--- src/rtl/seg7_pkg.sv ---
// Shared constants, enums and helpers for the seven-segment frame decoder.
package seg7_pkg;

  localparam logic [6:0] SEG_0     = 7'h3F;
  localparam logic [6:0] SEG_1     = 7'h06;
  localparam logic [6:0] SEG_2     = 7'h5B;
  localparam logic [6:0] SEG_3     = 7'h4F;
  localparam logic [6:0] SEG_4     = 7'h66;
  localparam logic [6:0] SEG_5     = 7'h6D;
  localparam logic [6:0] SEG_6     = 7'h7D;
  localparam logic [6:0] SEG_7     = 7'h07;
  localparam logic [6:0] SEG_8     = 7'h7F;
  localparam logic [6:0] SEG_9     = 7'h6F;
  localparam logic [6:0] SEG_BLANK = 7'h00;

  typedef enum logic [1:0] {
    STEP_NONE = 2'b00,
    STEP_UP   = 2'b01,
    STEP_DOWN = 2'b10,
    STEP_JUMP = 2'b11
  } step_t;

  typedef enum logic [1:0] {
    StIdle,
    StSettle,
    StLocked
  } state_t;

  // {m10, m1, s10, s1} to seconds, truncated to 12 bits.
  function automatic logic [11:0] bcd_to_secs(input logic [15:0] bcd);
    logic [11:0] mins;
    mins = 12'(bcd[15:12]) * 12'd10 + 12'(bcd[11:8]);
    return mins * 12'd60 + 12'(bcd[7:4]) * 12'd10 + 12'(bcd[3:0]);
  endfunction

endpackage

--- src/rtl/seg7_digit_decode.sv ---
// Combinational seven-segment pattern to BCD decoder with illegal-pattern flag.
module seg7_digit_decode
  import seg7_pkg::*;
(
  input  logic [6:0] seg,
  output logic [3:0] bcd,
  output logic       illegal
);

  always_comb begin
    bcd     = 4'd0;
    illegal = 1'b0;
    case (seg)
      SEG_0:   bcd = 4'd0;
      SEG_1:   bcd = 4'd1;
      SEG_2:   bcd = 4'd2;
      SEG_3:   bcd = 4'd3;
      SEG_4:   bcd = 4'd4;
      SEG_5:   bcd = 4'd5;
      SEG_6:   bcd = 4'd6;
      SEG_7:   bcd = 4'd7;
      SEG_8:   bcd = 4'd8;
      SEG_9:   bcd = 4'd9;
      default: illegal = 1'b1;
    endcase
  end

endmodule

--- src/rtl/seg7_frame_decoder.sv ---
// Samples a four-digit segment bus, accepts stable frames, decodes them to BCD and
// classifies time steps, blanking, flashing and illegal digit patterns.
module seg7_frame_decoder
  import seg7_pkg::*;
#(
  parameter int unsigned STABLE_CYCLES = 4,
  parameter int unsigned FLASH_WINDOW  = 64
) (
  input  logic        clk_in,
  input  logic        RESET,
  input  logic [27:0] seg_in,
  output logic [15:0] bcd_out,
  output logic        bcd_valid,
  output logic [1:0]  step_out,
  output logic        range_err,
  output logic [3:0]  digit_err,
  output logic        blank_out,
  output logic        flashing,
  output logic [15:0] frame_count
);

  localparam int unsigned CntW = $clog2(STABLE_CYCLES);
  localparam int unsigned WinW = $clog2(FLASH_WINDOW);
  localparam logic [CntW-1:0] CntMax  = CntW'(STABLE_CYCLES - 1);
  localparam logic [WinW-1:0] WinLast = WinW'(FLASH_WINDOW - 1);

  logic [27:0]     s_q;
  logic [CntW-1:0] cnt_q, cnt_d;
  state_t          state_q, state_d;
  logic [WinW-1:0] win_q;
  logic [1:0]      tog_q, tog_sum;
  logic [11:0]     prev_secs_q, new_secs;
  logic            have_prev_q;
  logic            accept, is_blank, is_legal, good, toggle, win_end, range_d;
  logic [15:0]     dec_bcd;
  logic [3:0]      dec_ill;
  step_t           step_d;

  for (genvar i = 0; i < 4; i++) begin : g_digit
    seg7_digit_decode u_dec (
      .seg     (s_q[7*i +: 7]),
      .bcd     (dec_bcd[4*i +: 4]),
      .illegal (dec_ill[i])
    );
  end

  always_comb begin
    if (seg_in != s_q) begin
      cnt_d = '0;
    end else if (cnt_q == CntMax) begin
      cnt_d = cnt_q;
    end else begin
      cnt_d = cnt_q + CntW'(1);
    end
    state_d = state_q;
    accept  = 1'b0;
    unique case (state_q)
      StIdle:   state_d = StSettle;
      StSettle: begin
        // cnt_d only reaches its maximum when seg_in == s_q.
        if (cnt_d == CntMax) begin
          state_d = StLocked;
          accept  = 1'b1;
        end
      end
      StLocked: if (seg_in != s_q) state_d = StSettle;
      default:  state_d = StIdle;
    endcase
  end

  assign is_blank = (s_q == {4{SEG_BLANK}});
  assign is_legal = ~|dec_ill;
  assign good     = accept & ~is_blank & is_legal;
  assign new_secs = bcd_to_secs(dec_bcd);
  assign toggle   = accept & (is_blank != blank_out);
  assign win_end  = (win_q == WinLast);
  assign tog_sum  = (toggle && tog_q != 2'd3) ? tog_q + 2'd1 : tog_q;
  assign range_d  = (dec_bcd[15:12] == 4'd0) || (dec_bcd[15:12] > 4'd4) ||
                    (dec_bcd[7:4] > 4'd5);

  // Widened compares so 0 and 4095 are never treated as neighbours.
  always_comb begin
    step_d = STEP_JUMP;
    if (!have_prev_q) begin
      step_d = STEP_NONE;
    end else if ({1'b0, new_secs} == {1'b0, prev_secs_q} + 13'd1) begin
      step_d = STEP_UP;
    end else if ({1'b0, new_secs} + 13'd1 == {1'b0, prev_secs_q}) begin
      step_d = STEP_DOWN;
    end
  end

  always_ff @(posedge clk_in) begin
    if (RESET) begin
      s_q         <= '0;
      cnt_q       <= '0;
      state_q     <= StIdle;
      win_q       <= '0;
      tog_q       <= '0;
      prev_secs_q <= '0;
      have_prev_q <= 1'b0;
      bcd_out     <= '0;
      bcd_valid   <= 1'b0;
      step_out    <= STEP_NONE;
      range_err   <= 1'b0;
      digit_err   <= '0;
      blank_out   <= 1'b0;
      flashing    <= 1'b0;
      frame_count <= '0;
    end else begin
      s_q       <= seg_in;
      cnt_q     <= cnt_d;
      state_q   <= state_d;
      bcd_valid <= good;
      win_q     <= win_q + WinW'(1);
      if (win_end) begin
        flashing <= tog_sum[1];
        tog_q    <= '0;
      end else begin
        tog_q <= tog_sum;
      end
      if (accept) begin
        blank_out <= is_blank;
        if (is_blank) begin
          have_prev_q <= 1'b0;
        end else if (!is_legal) begin
          digit_err <= digit_err | dec_ill;
        end else begin
          bcd_out     <= dec_bcd;
          step_out    <= step_d;
          range_err   <= range_d;
          prev_secs_q <= new_secs;
          have_prev_q <= 1'b1;
          if (frame_count != 16'hFFFF) frame_count <= frame_count + 16'd1;
        end
      end
    end
  end

endmodule

--- config.mk ---
export PLATFORM = ihp-sg13g2
export DESIGN_NAME = seg7_frame_decoder
export DESIGN_NICKNAME = d
export VERILOG_FILES = /design/src/rtl/seg7_pkg.sv /design/src/rtl/seg7_digit_decode.sv /design/src/rtl/seg7_frame_decoder.sv
export SDC_FILE = /design/constraint.sdc
export NUM_CORES = 1
export LEC_CHECK = 0
export ABC_AREA = 1
export BUFFER_PORTS_ARGS = -buffer_cell sg13g2_buf_2
export CORE_MARGIN = 22
export CORE_UTILIZATION = 30
export DETAILED_ROUTE_END_ITERATION = 12
export PLACE_DENSITY = 0.58
export REMOVE_ABC_BUFFERS = 1
export SLEW_MARGIN = 20
export SYNTH_ARGS = -nofsm -noshare
export SYNTH_HDL_FRONTEND = slang
export SYNTH_SLANG_ARGS = --single-unit
--- constraint.sdc ---
create_clock -name clk_in -period 7.21 [get_ports clk_in]
set_clock_uncertainty 0.2 [all_clocks]
set_input_delay 1.442 -clock clk_in [delete_from_list [all_inputs] [get_ports clk_in]]
set_output_delay 1.442 -clock clk_in [all_outputs]
set_load 0.01 [all_outputs]
## Word level (Yosys, flattened, before mapping)

Cells that the tools add are included.

| operators by class | value |
|---|---|
| $add $sub $neg | 9 |
| multiply operators | 3 |
| order comparisons | 2 |
| equality and inequality tests | 54 |
| mux-type cells | 21 |
| bitwise operators | 6 |
| reduce and logical (&&, ||, !) cells | 18 |

Operators with widths:

| operator | count |
|---|---|
| 7-bit == test, second input constant | 28 |
| 4-bit one-hot mux with 9 select lines | 4 |
| 7-bit by 3-bit == test with 1-bit output, second input constant | 8 |
| 10-bit OR reduction | 4 |
| 7-bit by 6-bit == test with 1-bit output, second input constant | 4 |
| 28-bit logical NOT | 1 |
| 28-bit != test | 1 |
| 12-bit by 1-bit adder with 13-bit output, second input constant | 2 |
| 16-bit by 1-bit adder with 16-bit output, second input constant | 1 |
| 16-bit != test, second input constant | 1 |
| 4-bit by 3-bit multiplier with 7-bit output, second input constant | 2 |
| 2-bit 2-to-1 mux | 7 |
| 12-bit by 13-bit == test with 1-bit output | 1 |
| 13-bit by 12-bit == test with 1-bit output | 1 |
| 12-bit by 4-bit adder with 12-bit output | 1 |
| 12-bit by 8-bit adder with 12-bit output | 1 |
| 9-bit by 4-bit multiplier with 10-bit output, second input constant | 1 |
| 8-bit by 4-bit adder with 9-bit output | 1 |
| 1-bit 2-to-1 mux | 9 |
| 4-bit by 3-bit > comparator with 1-bit output, second input constant | 2 |
| 2-bit != test, second input constant | 4 |
| 6-bit by 1-bit adder with 6-bit output, second input constant | 1 |
| 2-bit == test, second input constant | 3 |
| 6-bit == test, second input constant | 1 |
| 17 further kinds | 24 |

| storage, ports and cells | value |
|---|---|
| flip-flop bits (word level) | 95 |
| bits of input ports | 30 |
| output and inout port bits | 42 |
| logic and storage cells | 129 |

## Logic depth before layout (Yosys ltp)

Gate-level depths: netlist of the first run.

| depth | value |
|---|---|
| word-level depth | 12 |
| gate-level depth with buffers | 41 |

## By module

Synthesis of the first run repeated with hierarchy kept, for this count alone.

| second synthesis, totals | value |
|---|---|
| cells, all modules | 1011 |
| area, all modules | 12813.3 um^2 |

By module, submodules not included:

| module | times used | cells each | area an instance (um^2) |
|---|---|---|---|
| seg7_frame_decoder | 1 | 835 | 11347.2 |
| seg7_digit_decode | 4 | 44 | 366.5 |

## Worst setup path before layout of the first run

No wires, ideal clock.

| timing path | value |
|---|---|
| path type | input to register |
| start | in seg_in[20] |
| end | reg frame_count[11] |
| arrival | 3.008 ns |
| data required time | 6.880 ns |
| setup slack | 3.873 ns |
| cell stages on the path | 20 |
| cells stage by stage | xor2_1 -> nor2_1 -> nand4_1 -> nor4_1 -> nand2_1 -> nor2_1 -> inv_1 -> nor3_1 -> nor2b_1 -> inv_1 -> nor2_1 -> o21ai_1 -> buf_1 -> inv_1 -> nand2_1 -> inv_1 -> nand2_1 -> inv_1 -> nor2_1 -> nor3_1 |

| on the way | value |
|---|---|
| cells in the longest elaborated chain, start to end | 6 |

RTL lines:

| what | RTL line | RTL |
|---|---|---|
| from (decl) | seg7_frame_decoder.sv:11 | `input logic [27:0] seg_in,` |
| 28-bit != test | seg7_frame_decoder.sv:48 | `if (seg_in != s_q) begin` |
| 2-bit 2-to-1 mux | seg7_frame_decoder.sv:48 |  |
| 2-bit == test | seg7_frame_decoder.sv:61 | `if (cnt_d == CntMax) begin` |
| 1-bit 2-to-1 mux | seg7_frame_decoder.sv:61 |  |
| 1-bit 2-to-1 mux | seg7_frame_decoder.sv:57 | `unique case (state_q)` |
| 4-bit AND reduction (no source line) | - |  |
| to (signal assigned) | seg7_frame_decoder.sv:134 | `if (frame_count != 16'hFFFF) frame_count <= frame_count + 16'd1;` |
| to (decl) | seg7_frame_decoder.sv:19 | `output logic [15:0] frame_count` |

Every way passes these cells.
A chain may end at the register's enable or synchronous reset.

## Final worst setup path of the first run

| timing path | value |
|---|---|
| start | in seg_in[20] |
| end | reg frame_count[5] |

Same word-level chain as after synthesis.

==> flow_summary.yaml, run 1 <==
floorplan:
  num_rows: 54
  core_area_um2: 42000
  die_h_um: 250
  dieArea_um2: 62700
  start_util: 0.304
  die_w_um: 250
  nWellTaps: 0
  ios: 72
layout:
  fillers: 2838
  post-route-util: 0.347
  instances_no_fill: 1182
  n_antenna_cell: 0
  nets: 1212
  syn2layout_area_growth_pct: 14.4
  drive_gt1_frac: 0.157
setup_path:
  critPathKind: "in2reg"
  worstPathRequired_ns: 7.17
  worstRegToRegCells: 31
  start_kind: "input port"
  path_cells: "buf_2 > xor2_1 > nor2_1 > nand4_1 > nor4_1 > nand2_1 > nor2_1 > inv_1 > nor3_1 > nor2b_1 > inv_1 > nor2_1 > o21ai_1 > inv_1 > nand2_1 > inv_1 > nand2_1 > inv_1 > nor2_1 > nor3_1"
  arrival_ns: 3.73
  rr_startpoint: "s_q[22]"
  slowest_delay_ns: 0.27
  critPathMaxFanout: 8
  cp_slowest_cell: "o21ai_1"
  cpMostUsedCell: "inv_1"
  reg2reg_slack_ns: 3.65
  r2r_end: "step_out[0]"
  endpoint_kind: "register"
run_status:
  violations: "max-fanout violations"
  status: "complete, but fails checks"
timing:
  setup_viol: 0
  rsz0062_at_grt: "no"
  hold_viol_final: 0
  max_slew.worst_pin.slew_ns: 0.465
  period_minus_slack_ns: 3.77
  worst_slack_ns: 3.44
  timing.setup.tns_ns: 0
  fmax_mhz: 265
  min_period_over_period: 0.523
  slew_violations: 0
  drv_fanout: 1
  slew_headroom: 0.815
synth:
  synthFlopType: "dfrbpq_1"
  ys_warn_count: 1
  muxShareOfSynthArea: 0
  synthXorXnorAreaFrac: 0.0887
  ys_types: 32
  syn_avg_cell_area_um2: 12.7
  synth_comb_area_leader: "simple AND/OR/NAND/NOR gates"
  synth_compound_area_frac: 0.0885
  yosys-top-cells-count: "159 x nand2_1, 134 x inv_1, 105 x nor2_1, 94 x dfrbpq_1, 61 x nand3_1"
  synth_area_um2: 12800
  synth.most_common_cell: "nand2_1"
  synthCells: 1009
  ys_seq_elements: 94
  synth_top_area_frac: 0.361
  synth_area_leaders: "dfrbpq_1 36%, nand2_1 9.0%, xnor2_1 6.5%, nor2_1 6.0%, inv_1 5.7%"
  yosys.area_share.simple: 0.364
  seq_area_frac_synth: 0.361
  yosys.area.top_type: "dfrbpq_1"
drt:
  wl_metal2_mm: 13.1
  post_drt_via_cell_ratio: 5.42
  ant_nets: 0
  drc: 0
  drt_pass1_iterations: 4
  wl_metal3_mm: 11.9
  num_vias: 6406
  wire_per_inst_um: 21.4
  metal4_length_um: 325
  routed_wl_mm: 25.3
  first_iter_violations: 168
clock_network:
  clkTransAtPathRegs_ns: 0.03
  cts_resized: 0
  clock-root-buffer: "buf_8"
  postCtsSetupRepairBufs: 0
  cts_tree: "done"
  clock_latency_ns: 0.30
  htree_levels: 4
  clock_path_buffers: 2
  cts_sinks: 94
  cts_buffers: 17
  hold_buffers: 0
run:
  cap_violations: 0
global_route:
  grt_pass1_wl_mm: 40.5
  use_metal4: 0.000282
  first_global_vias: 6643
  track_usage: 0.0558
  grt_remaining_overflow: 0
  use_metal2: 0.130
  grt_max_degree: 17
  busiest_layer: "Metal2"
  antenna_found_initial: 0
  grt_use_metal3: 0.0961
power_and_ir_drop:
  powerDensity_nw_per_um2: 88.0
  ir_drop_mv: 4.75
  leakage_nw: 1760
  sequentialPowerShare: 0.564
  netSwitchingFraction: 0.164
  power_mw: 1.29
  intPower_mw: 1.07
  p_switching_uw: 211
  clkPwrFrac: 0.385
  power_frac_comb: 0.051
place:
  port-buffer-count: 71
  preCtsSetupSlack_ns: 3.11
  place.gp.congestion: 0.512
  place_inst: 1163
  dp_hpwl_mm: 21.2
worst_hold_path:
  hold_end: "win_q[0]"
  min_path_type: "reg2reg"
  whs_path_depth: 1
  min-delay-start: "win_q[0]"
critical path: cells and delay by family:
| kind | cells | cell delay (ns) |
|---|---|---|
| XOR/XNOR | 1 | 0.09 |
| AND/OR/NAND/NOR | 12 | 1.48 |
| buffers and inverters | 6 | 0.43 |
| AO/OA/AOI/OAI | 1 | 0.27 |
kinds of logic after synthesis:
| kind of cell | count (synthesis) |
|---|---|
| buffers and inverters | 179 |
| and+or+nand+nor | 539 |
| DFF | 94 |
| AOI/OAI and AO/OA | 118 |
| other | 1 |
| xor gates and xnor gates | 78 |
routing by layer:
layer	vias to the layer above	share of wire
Metal1	3537	-
Metal2	2812	0.52
Metal3	57	0.47
Metal4	0	0.013
Metal5	-	0
stage by stage:
step / hold slack (ns) / cell area, µm²
after detailed placement: 0.0597 / 13800
after CTS: 0.0691 / 14600
final: 0.0637 / 14600
after global placement: 0.0616 / 13800
after floorplan: 0.0417 / 13000
after global routing: 0.0946 / 14600
sequential cells by signal, summed over array words and instances, names as in the netlist, 4 cells and up:
signal,flops
bcd_out,16
win_q,6
digit_err,4
prev_secs_q,11
s_q,28
frame_count,16
worst max path at each step:
stage	start	to	slack [ns]	cells past startpoint
floorplan	seg_in[20]	frame_count[11]	3.61	19
global placement	seg_in[20]	frame_count[11]	3.22	20
detailed placement	seg_in[20]	frame_count[5]	3.11	20
CTS	seg_in[20]	frame_count[5]	3.44	20
global route	seg_in[20]	frame_count[5]	3.12	20
finish	seg_in[20]	frame_count[5]	3.44	20
layout make-up:
| type | count | area, µm² | area share |
|---|---|---|---|
| Clock inverter | 2 | 10.9 | 0.000745 |
| Sequential cell | 94 | 4600 | 0.315 |
| Timing Repair Buffer | 94 | 811 | 0.0555 |
| Clock buffer | 17 | 749 | 0.0513 |
| Multi-Input combinational cell | 735 | 6910 | 0.473 |
| Inverter | 146 | 835 | 0.0571 |
| Tie cell | 94 | 682 | 0.0467 |
power by group through the flow:
stage / sequential, mW / combinational, mW / clock, mW
5_1_grt: 0.725 / 0.0746 / 0.525
6_report: 0.725 / 0.0655 / 0.495
3_3_place_gp: 0.731 / 0.0638 / 0
2_1_floorplan: 0.727 / 0.0445 / 0
3_5_place_dp: 0.731 / 0.0647 / 0
4_1_cts: 0.724 / 0.0651 / 0.505
cell usage in the layout, fill, tap and decap left out:
| cell | Yosys | final |
|---|---|---|
| nand2_1 | 159 | 159 |
| inv_1 | 134 | 136 |
| nor2_1 | 105 | 105 |
| dfrbpq_1 | 94 | 94 |
| tiehi | 1 | 94 |
| buf_2 | 1 | 71 |
| nand3_1 | 61 | 61 |
| nand2_2 | 57 | 57 |
| a21oi_1 | 57 | 57 |
| xnor2_1 | 57 | 57 |
| nor3_1 | 47 | 47 |
| o21ai_1 | 44 | 44 |
| nor2b_1 | 36 | 36 |
| buf_1 | 20 | 23 |
| xor2_1 | 21 | 21 |
| nor2_2 | 20 | 20 |
| nor4_1 | 18 | 18 |
| buf_16 | 0 | 16 |
| nand4_1 | 15 | 15 |
| a22oi_1 | 8 | 8 |
| inv_2 | 7 | 7 |
| and2_1 | 6 | 6 |
| nand2b_1 | 6 | 6 |
| inv_4 | 5 | 5 |
| a21oi_2 | 5 | 5 |
| nand3b_1 | 3 | 3 |
| nor2b_2 | 2 | 2 |
| nor3_2 | 2 | 2 |
| a21o_1 | 2 | 2 |
| and3_1 | 2 | 2 |
| a221oi_1 | 2 | 2 |
| buf_8 | 9 | 1 |
Note: power is estimated with default switching activity, not from simulation.
==> run 2: changes to the inputs <==
--- a/config.mk
+++ b/config.mk
@@ -10,7 +10,7 @@
 export CORE_MARGIN = 22
 export CORE_UTILIZATION = 30
 export DETAILED_ROUTE_END_ITERATION = 12
-export PLACE_DENSITY = 0.58
+export PLACE_DENSITY = 0.59
 export REMOVE_ABC_BUFFERS = 1
 export SLEW_MARGIN = 20
 export SYNTH_ARGS = -nofsm -noshare
==> constraint.sdc (replaced) <==
create_clock -name clk_in -period 3.42 [get_ports clk_in]
set_clock_uncertainty 0.2 [all_clocks]
set_input_delay 0.684 -clock clk_in [delete_from_list [all_inputs] [get_ports clk_in]]
set_output_delay 0.684 -clock clk_in [all_outputs]
set_load 0.01 [all_outputs]
==> flow_summary.yaml, run 2 (same netlist as run 1, synthesis figures left out) <==
timing:
  min_period_over_period: 0.957
  setup_viol: 0
  drv_fanout: 1
  max_slew.worst_pin.slew_ns: 0.485
  slew_headroom: 0.806
  period_minus_slack_ns: 3.27
  worst_slack_ns: 0.148
  slew_violations: 0
  fmax_mhz: 306
  rsz0062_at_grt: "yes"
  hold_viol_final: 0
drt:
  routed_wl_mm: 26.6
  post_drt_via_cell_ratio: 5.37
  drc: 0
  first_iter_violations: 265
  drt_pass1_iterations: 4
  wire_per_inst_um: 21.2
  num_vias: 6751
  ant_nets: 0
power_and_ir_drop:
  ir_drop_mv: 5.30
  powerDensity_nw_per_um2: 177
  leakage_nw: 1720
  power_mw: 2.73
clock_network:
  htree_levels: 4
  cts_buffers: 17
  cts_sinks: 94
  clock_latency_ns: 0.30
  clkTransAtPathRegs_ns: 0.03
  clock_path_buffers: 2
  clock-root-buffer: "buf_8"
  cts_tree: "done"
  hold_buffers: 0
layout:
  n_antenna_cell: 0
  top_regs: "s_q: 28 flops, bcd_out: 16 flops, frame_count: 16 flops"
  final_cell_mix: "136 x nand2_1, 130 x inv_1, 100 x nor2_1"
  regMostFlops: "s_q"
  multi_input_area_um2: 7070
  syn2layout_area_growth_pct: 20.7
  drive_gt1_frac: 0.208
  fillers: 2812
  final_common_cell: "nand2_1"
  nets: 1287
  finish.instance_area_um2: 15400
  post-route-util: 0.367
  layout.area.seq_um2: 4630
  largest_reg_flops: 28
setup_path:
  start_kind: "register"
  slowest_delay_ns: 0.23
  worstRegToRegCells: 30
  cp_top_family: "simple AND/OR/NAND/NOR gates"
  rr_startpoint: "s_q[27]"
  cp.depth: 30
  cp_num_buf_inv: 7
  arrival_ns: 3.25
  endpoint_kind: "register"
  crit_path_start: "s_q[27]"
  cp_slowest_cell: "dfrbpq_2"
  critPathMaxFanout: 6
  worstPathRequired_ns: 3.40
  critPathKind: "reg2reg"
place:
  port-buffer-count: 71
  dpl_cell_area_um2: 14000
  place.gp.congestion: 0.512
  dp_hpwl_mm: 21.7
  preCtsSetupSlack_ns: 0.00567
floorplan:
  start_util: 0.304
  nWellTaps: 0
  dieArea_um2: 62700
  num_rows: 54
  core_area_um2: 42000
  die_h_um: 250
  die_w_um: 250
  ios: 72
run:
  cap_violations: 0
worst_hold_path:
  whs_path_depth: 1
  min_path_type: "reg2reg"
  min-delay-start: "win_q[0]"
global_route:
  grt_max_degree: 17
  first_global_vias: 6654
  grt_remaining_overflow: 0
  track_usage: 0.0569
  antenna_found_initial: 0
  grt_pass1_wl_mm: 41.3
run_status:
  violations: "max-fanout violations"
  status: "complete, but fails checks"
## run 2: final cells by class
class,count,share of cell area
repair buffers,169,0.0920
tie cells,94,0.0443
flip-flops and latches,94,0.301
clock buffers,17,0.0486
multi-input cells,735,0.459
clock inverters,2,0.000706
inverters,146,0.0549
## run 2: worst paths after layout
check | slack [ns] | endpoint
worst min register to register | 0.07 | win_q[0]
worst max register to register | 0.15 | step_out[1]
worst min-delay path | 0.07 | win_q[0]
worst max-delay path | 0.15 | step_out[1]
## run 2: report_power, final
part / total (mW) / internal (mW) / switching, mW
combinational: 0.156 / 0.0610 / 0.0944
clock: 1.04 / 0.702 / 0.339
sequential: 1.53 / 1.51 / 0.0176
## run 2: worst reg2reg max path, delay by kind of cell, from the launching register on
kind	cells	stage delay [ns]
xor+xnor	3	0.33
compound gates	2	0.13
buf+inv	7	0.65
flops	1	0.23
simple gates	18	1.60
## run 2: through the flow
stage	setup TNS (ns)	instances	hold slack, ns
final	0	1257	0.0684
after global routing	-0.263	1257	0.0884
after CTS	0	1198	0.0750
after detailed placement	0	1177	0.0662
after global placement	0	1177	0.0615
after floorplan	0	1069	0.0417
## run 2: routing by layer
layer | part of all wire | track usage | vias up | routed length (µm)
Metal1 | - | - | 3684 | -
Metal2 | 0.53 | 0.138 | 2949 | 14200
Metal3 | 0.44 | 0.0944 | 116 | 11700
Metal4 | 0.024 | 0.0000705 | 2 | 649
Metal5 | 0.00011 | 0 | - | 3
## run 2: what timing repair did
item | 4_1_cts | 5_1_grt
pin swaps | 1 | 59
setup buffers | 2 | 59
gates resized for setup | 0 | 66
endpoints found under the setup margin | 1 | 2
==> run 3: changes to the inputs <==
--- a/config.mk
+++ b/config.mk
@@ -6,7 +6,7 @@
 export NUM_CORES = 1
 export LEC_CHECK = 0
 export ABC_AREA = 1
-export BUFFER_PORTS_ARGS = -buffer_cell sg13g2_buf_2
+export BUFFER_PORTS_ARGS = -buffer_cell sg13g2_buf_4
 export CORE_MARGIN = 22
 export CORE_UTILIZATION = 30
 export DETAILED_ROUTE_END_ITERATION = 12
==> flow_summary.yaml, run 3 (same netlist as run 1, synthesis figures left out) <==
run_status:
  status: "complete, but fails checks"
  violations: "max-fanout violations"
clock_network:
  clkTransAtPathRegs_ns: 0.03
  htree_levels: 4
  cts_sinks: 94
  cts_buffers: 17
  clock_latency_ns: 0.30
  clock_path_buffers: 2
  cts_tree: "done"
  hold_buffers: 0
  clock-root-buffer: "buf_8"
timing:
  period_minus_slack_ns: 3.22
  min_period_over_period: 0.943
  hold_viol_final: 0
  max_slew.worst_pin.slew_ns: 0.511
  timing.setup.tns_ns: 0
  drv_fanout: 1
  slew_violations: 0
  rsz0062_at_grt: "yes"
  slew_headroom: 0.796
  fmax_mhz: 310
  setup_viol: 0
worst_hold_path:
  whs_path_depth: 1
  min_path_type: "reg2reg"
layout:
  drive_gt1_frac: 0.200
  top_regs: "s_q: 28 flops, bcd_out: 16 flops, frame_count: 16 flops"
  n_antenna_cell: 0
  syn2layout_area_growth_pct: 23.2
  largest_reg_flops: 28
  instances_no_fill: 1250
  regMostFlops: "s_q"
  final_common_cell: "nand2_1"
  nets: 1280
  finish.instance_area_um2: 15700
  fillers: 2779
  final_cell_mix: "140 x nand2_1, 131 x inv_1, 98 x nor2_1"
floorplan:
  die_w_um: 250
  start_util: 0.304
  core_area_um2: 42000
  num_rows: 54
  die_h_um: 250
  ios: 72
  nWellTaps: 0
  dieArea_um2: 62700
global_route:
  grt_pass1_wl_mm: 40.3
  track_usage: 0.0557
  grt_remaining_overflow: 0
  first_global_vias: 6546
  antenna_found_initial: 0
  grt_max_degree: 17
drt:
  wire_per_inst_um: 20.8
  routed_wl_mm: 26.0
  drt_pass1_iterations: 4
  drc: 0
  wl_metal3_mm: 11.6
  post_drt_via_cell_ratio: 5.35
  wl_metal2_mm: 13.8
  first_iter_violations: 237
  num_vias: 6683
  metal4_length_um: 629
  ant_nets: 0
power_and_ir_drop:
  netSwitchingFraction: 0.170
  p_switching_uw: 466
  intPower_mw: 2.28
  clkPwrFrac: 0.385
  ir_drop_mv: 4.30
  leakage_nw: 1710
  sequentialPowerShare: 0.556
  powerDensity_nw_per_um2: 175
  power_frac_comb: 0.059
run:
  cap_violations: 0
setup_path:
  endpoint_kind: "register"
  cp_slowest_cell: "dfrbpq_2"
  worstPathRequired_ns: 3.40
  arrival_ns: 3.20
  worstRegToRegCells: 32
  slowest_delay_ns: 0.22
  start_kind: "register"
  critPathMaxFanout: 6
  critPathKind: "reg2reg"
  cpMostUsedCell: "nand2_2"
  reg2reg_slack_ns: 0.20
place:
  dp_hpwl_mm: 21.2
  dpl_cell_area_um2: 14400
  place_inst: 1183
  port-buffer-count: 71
  place.gp.congestion: 0.512
-- run 3: changes by cell type in the layout (fill, tap and decap cells not counted), sizes merged --
cell	change
buf	-7
-- run 3: metal layers --
| layer | GRT usage | vias up | share of wire |
|---|---|---|---|
| Metal3 | 0.0912 | 113 | 0.44 |
| Metal5 | 0 | - | 0 |
| Metal4 | 0 | 0 | 0.024 |
| Metal1 | - | 3671 | - |
| Metal2 | 0.136 | 2899 | 0.53 |
-- run 3: timing repair --
item,in CTS,in global routing
gates resized for setup,0,59
setup buffers,1,47
pin swaps,1,53
cloned,0,0
setup endpoints to repair,1,2
-- run 3: per-stage QoR --
step                hold WS, ns  setup WS (ns)  total power, mW   util
finish                   0.0690          0.195             2.75  0.374
CTS                      0.0719         0.0423             2.76  0.361
global placement         0.0561        0.00101             1.68  0.343
global route             0.0901         -0.106             2.84  0.374
floorplan                0.0417          0.418             1.63      -
detailed placement       0.0624       -0.00818             1.69  0.343
-- run 3: worst paths after layout --
kind / start / end
worst max-delay path: s_q[22] / step_out[0]
worst min-delay path: win_q[0] / win_q[0]
worst max register to register: s_q[22] / step_out[0]
worst min register to register: win_q[0] / win_q[0]
-- run 3: layout make-up --
| class | instances | area (µm²) | area share |
|---|---|---|---|
| multi-input combinational | 735 | 7070 | 0.450 |
| sequential | 94 | 4630 | 0.294 |
| timing repair buffer | 162 | 1740 | 0.111 |
| inverter | 146 | 844 | 0.0536 |
| clock buffer | 17 | 749 | 0.0476 |
| tie | 94 | 682 | 0.0434 |
| clock inverter | 2 | 10.9 | 0.000692 |
-- run 3: critical path, delay by kind of cell, from the launching register on --
family,cells,cell delay [ns]
flops,1,0.22
xor+xnor,4,0.55
compound gates,1,0.05
simple gates,24,1.76
buf+inv,3,0.32
-- run 3: power groups by stage --
stage,registers [mW],logic [mW],clock network (mW)
final,1.53,0.162,1.06
after CTS,1.52,0.149,1.09
after global placement,1.54,0.147,0
after global routing,1.53,0.181,1.13
after floorplan,1.53,0.0938,0
after detailed placement,1.54,0.148,0
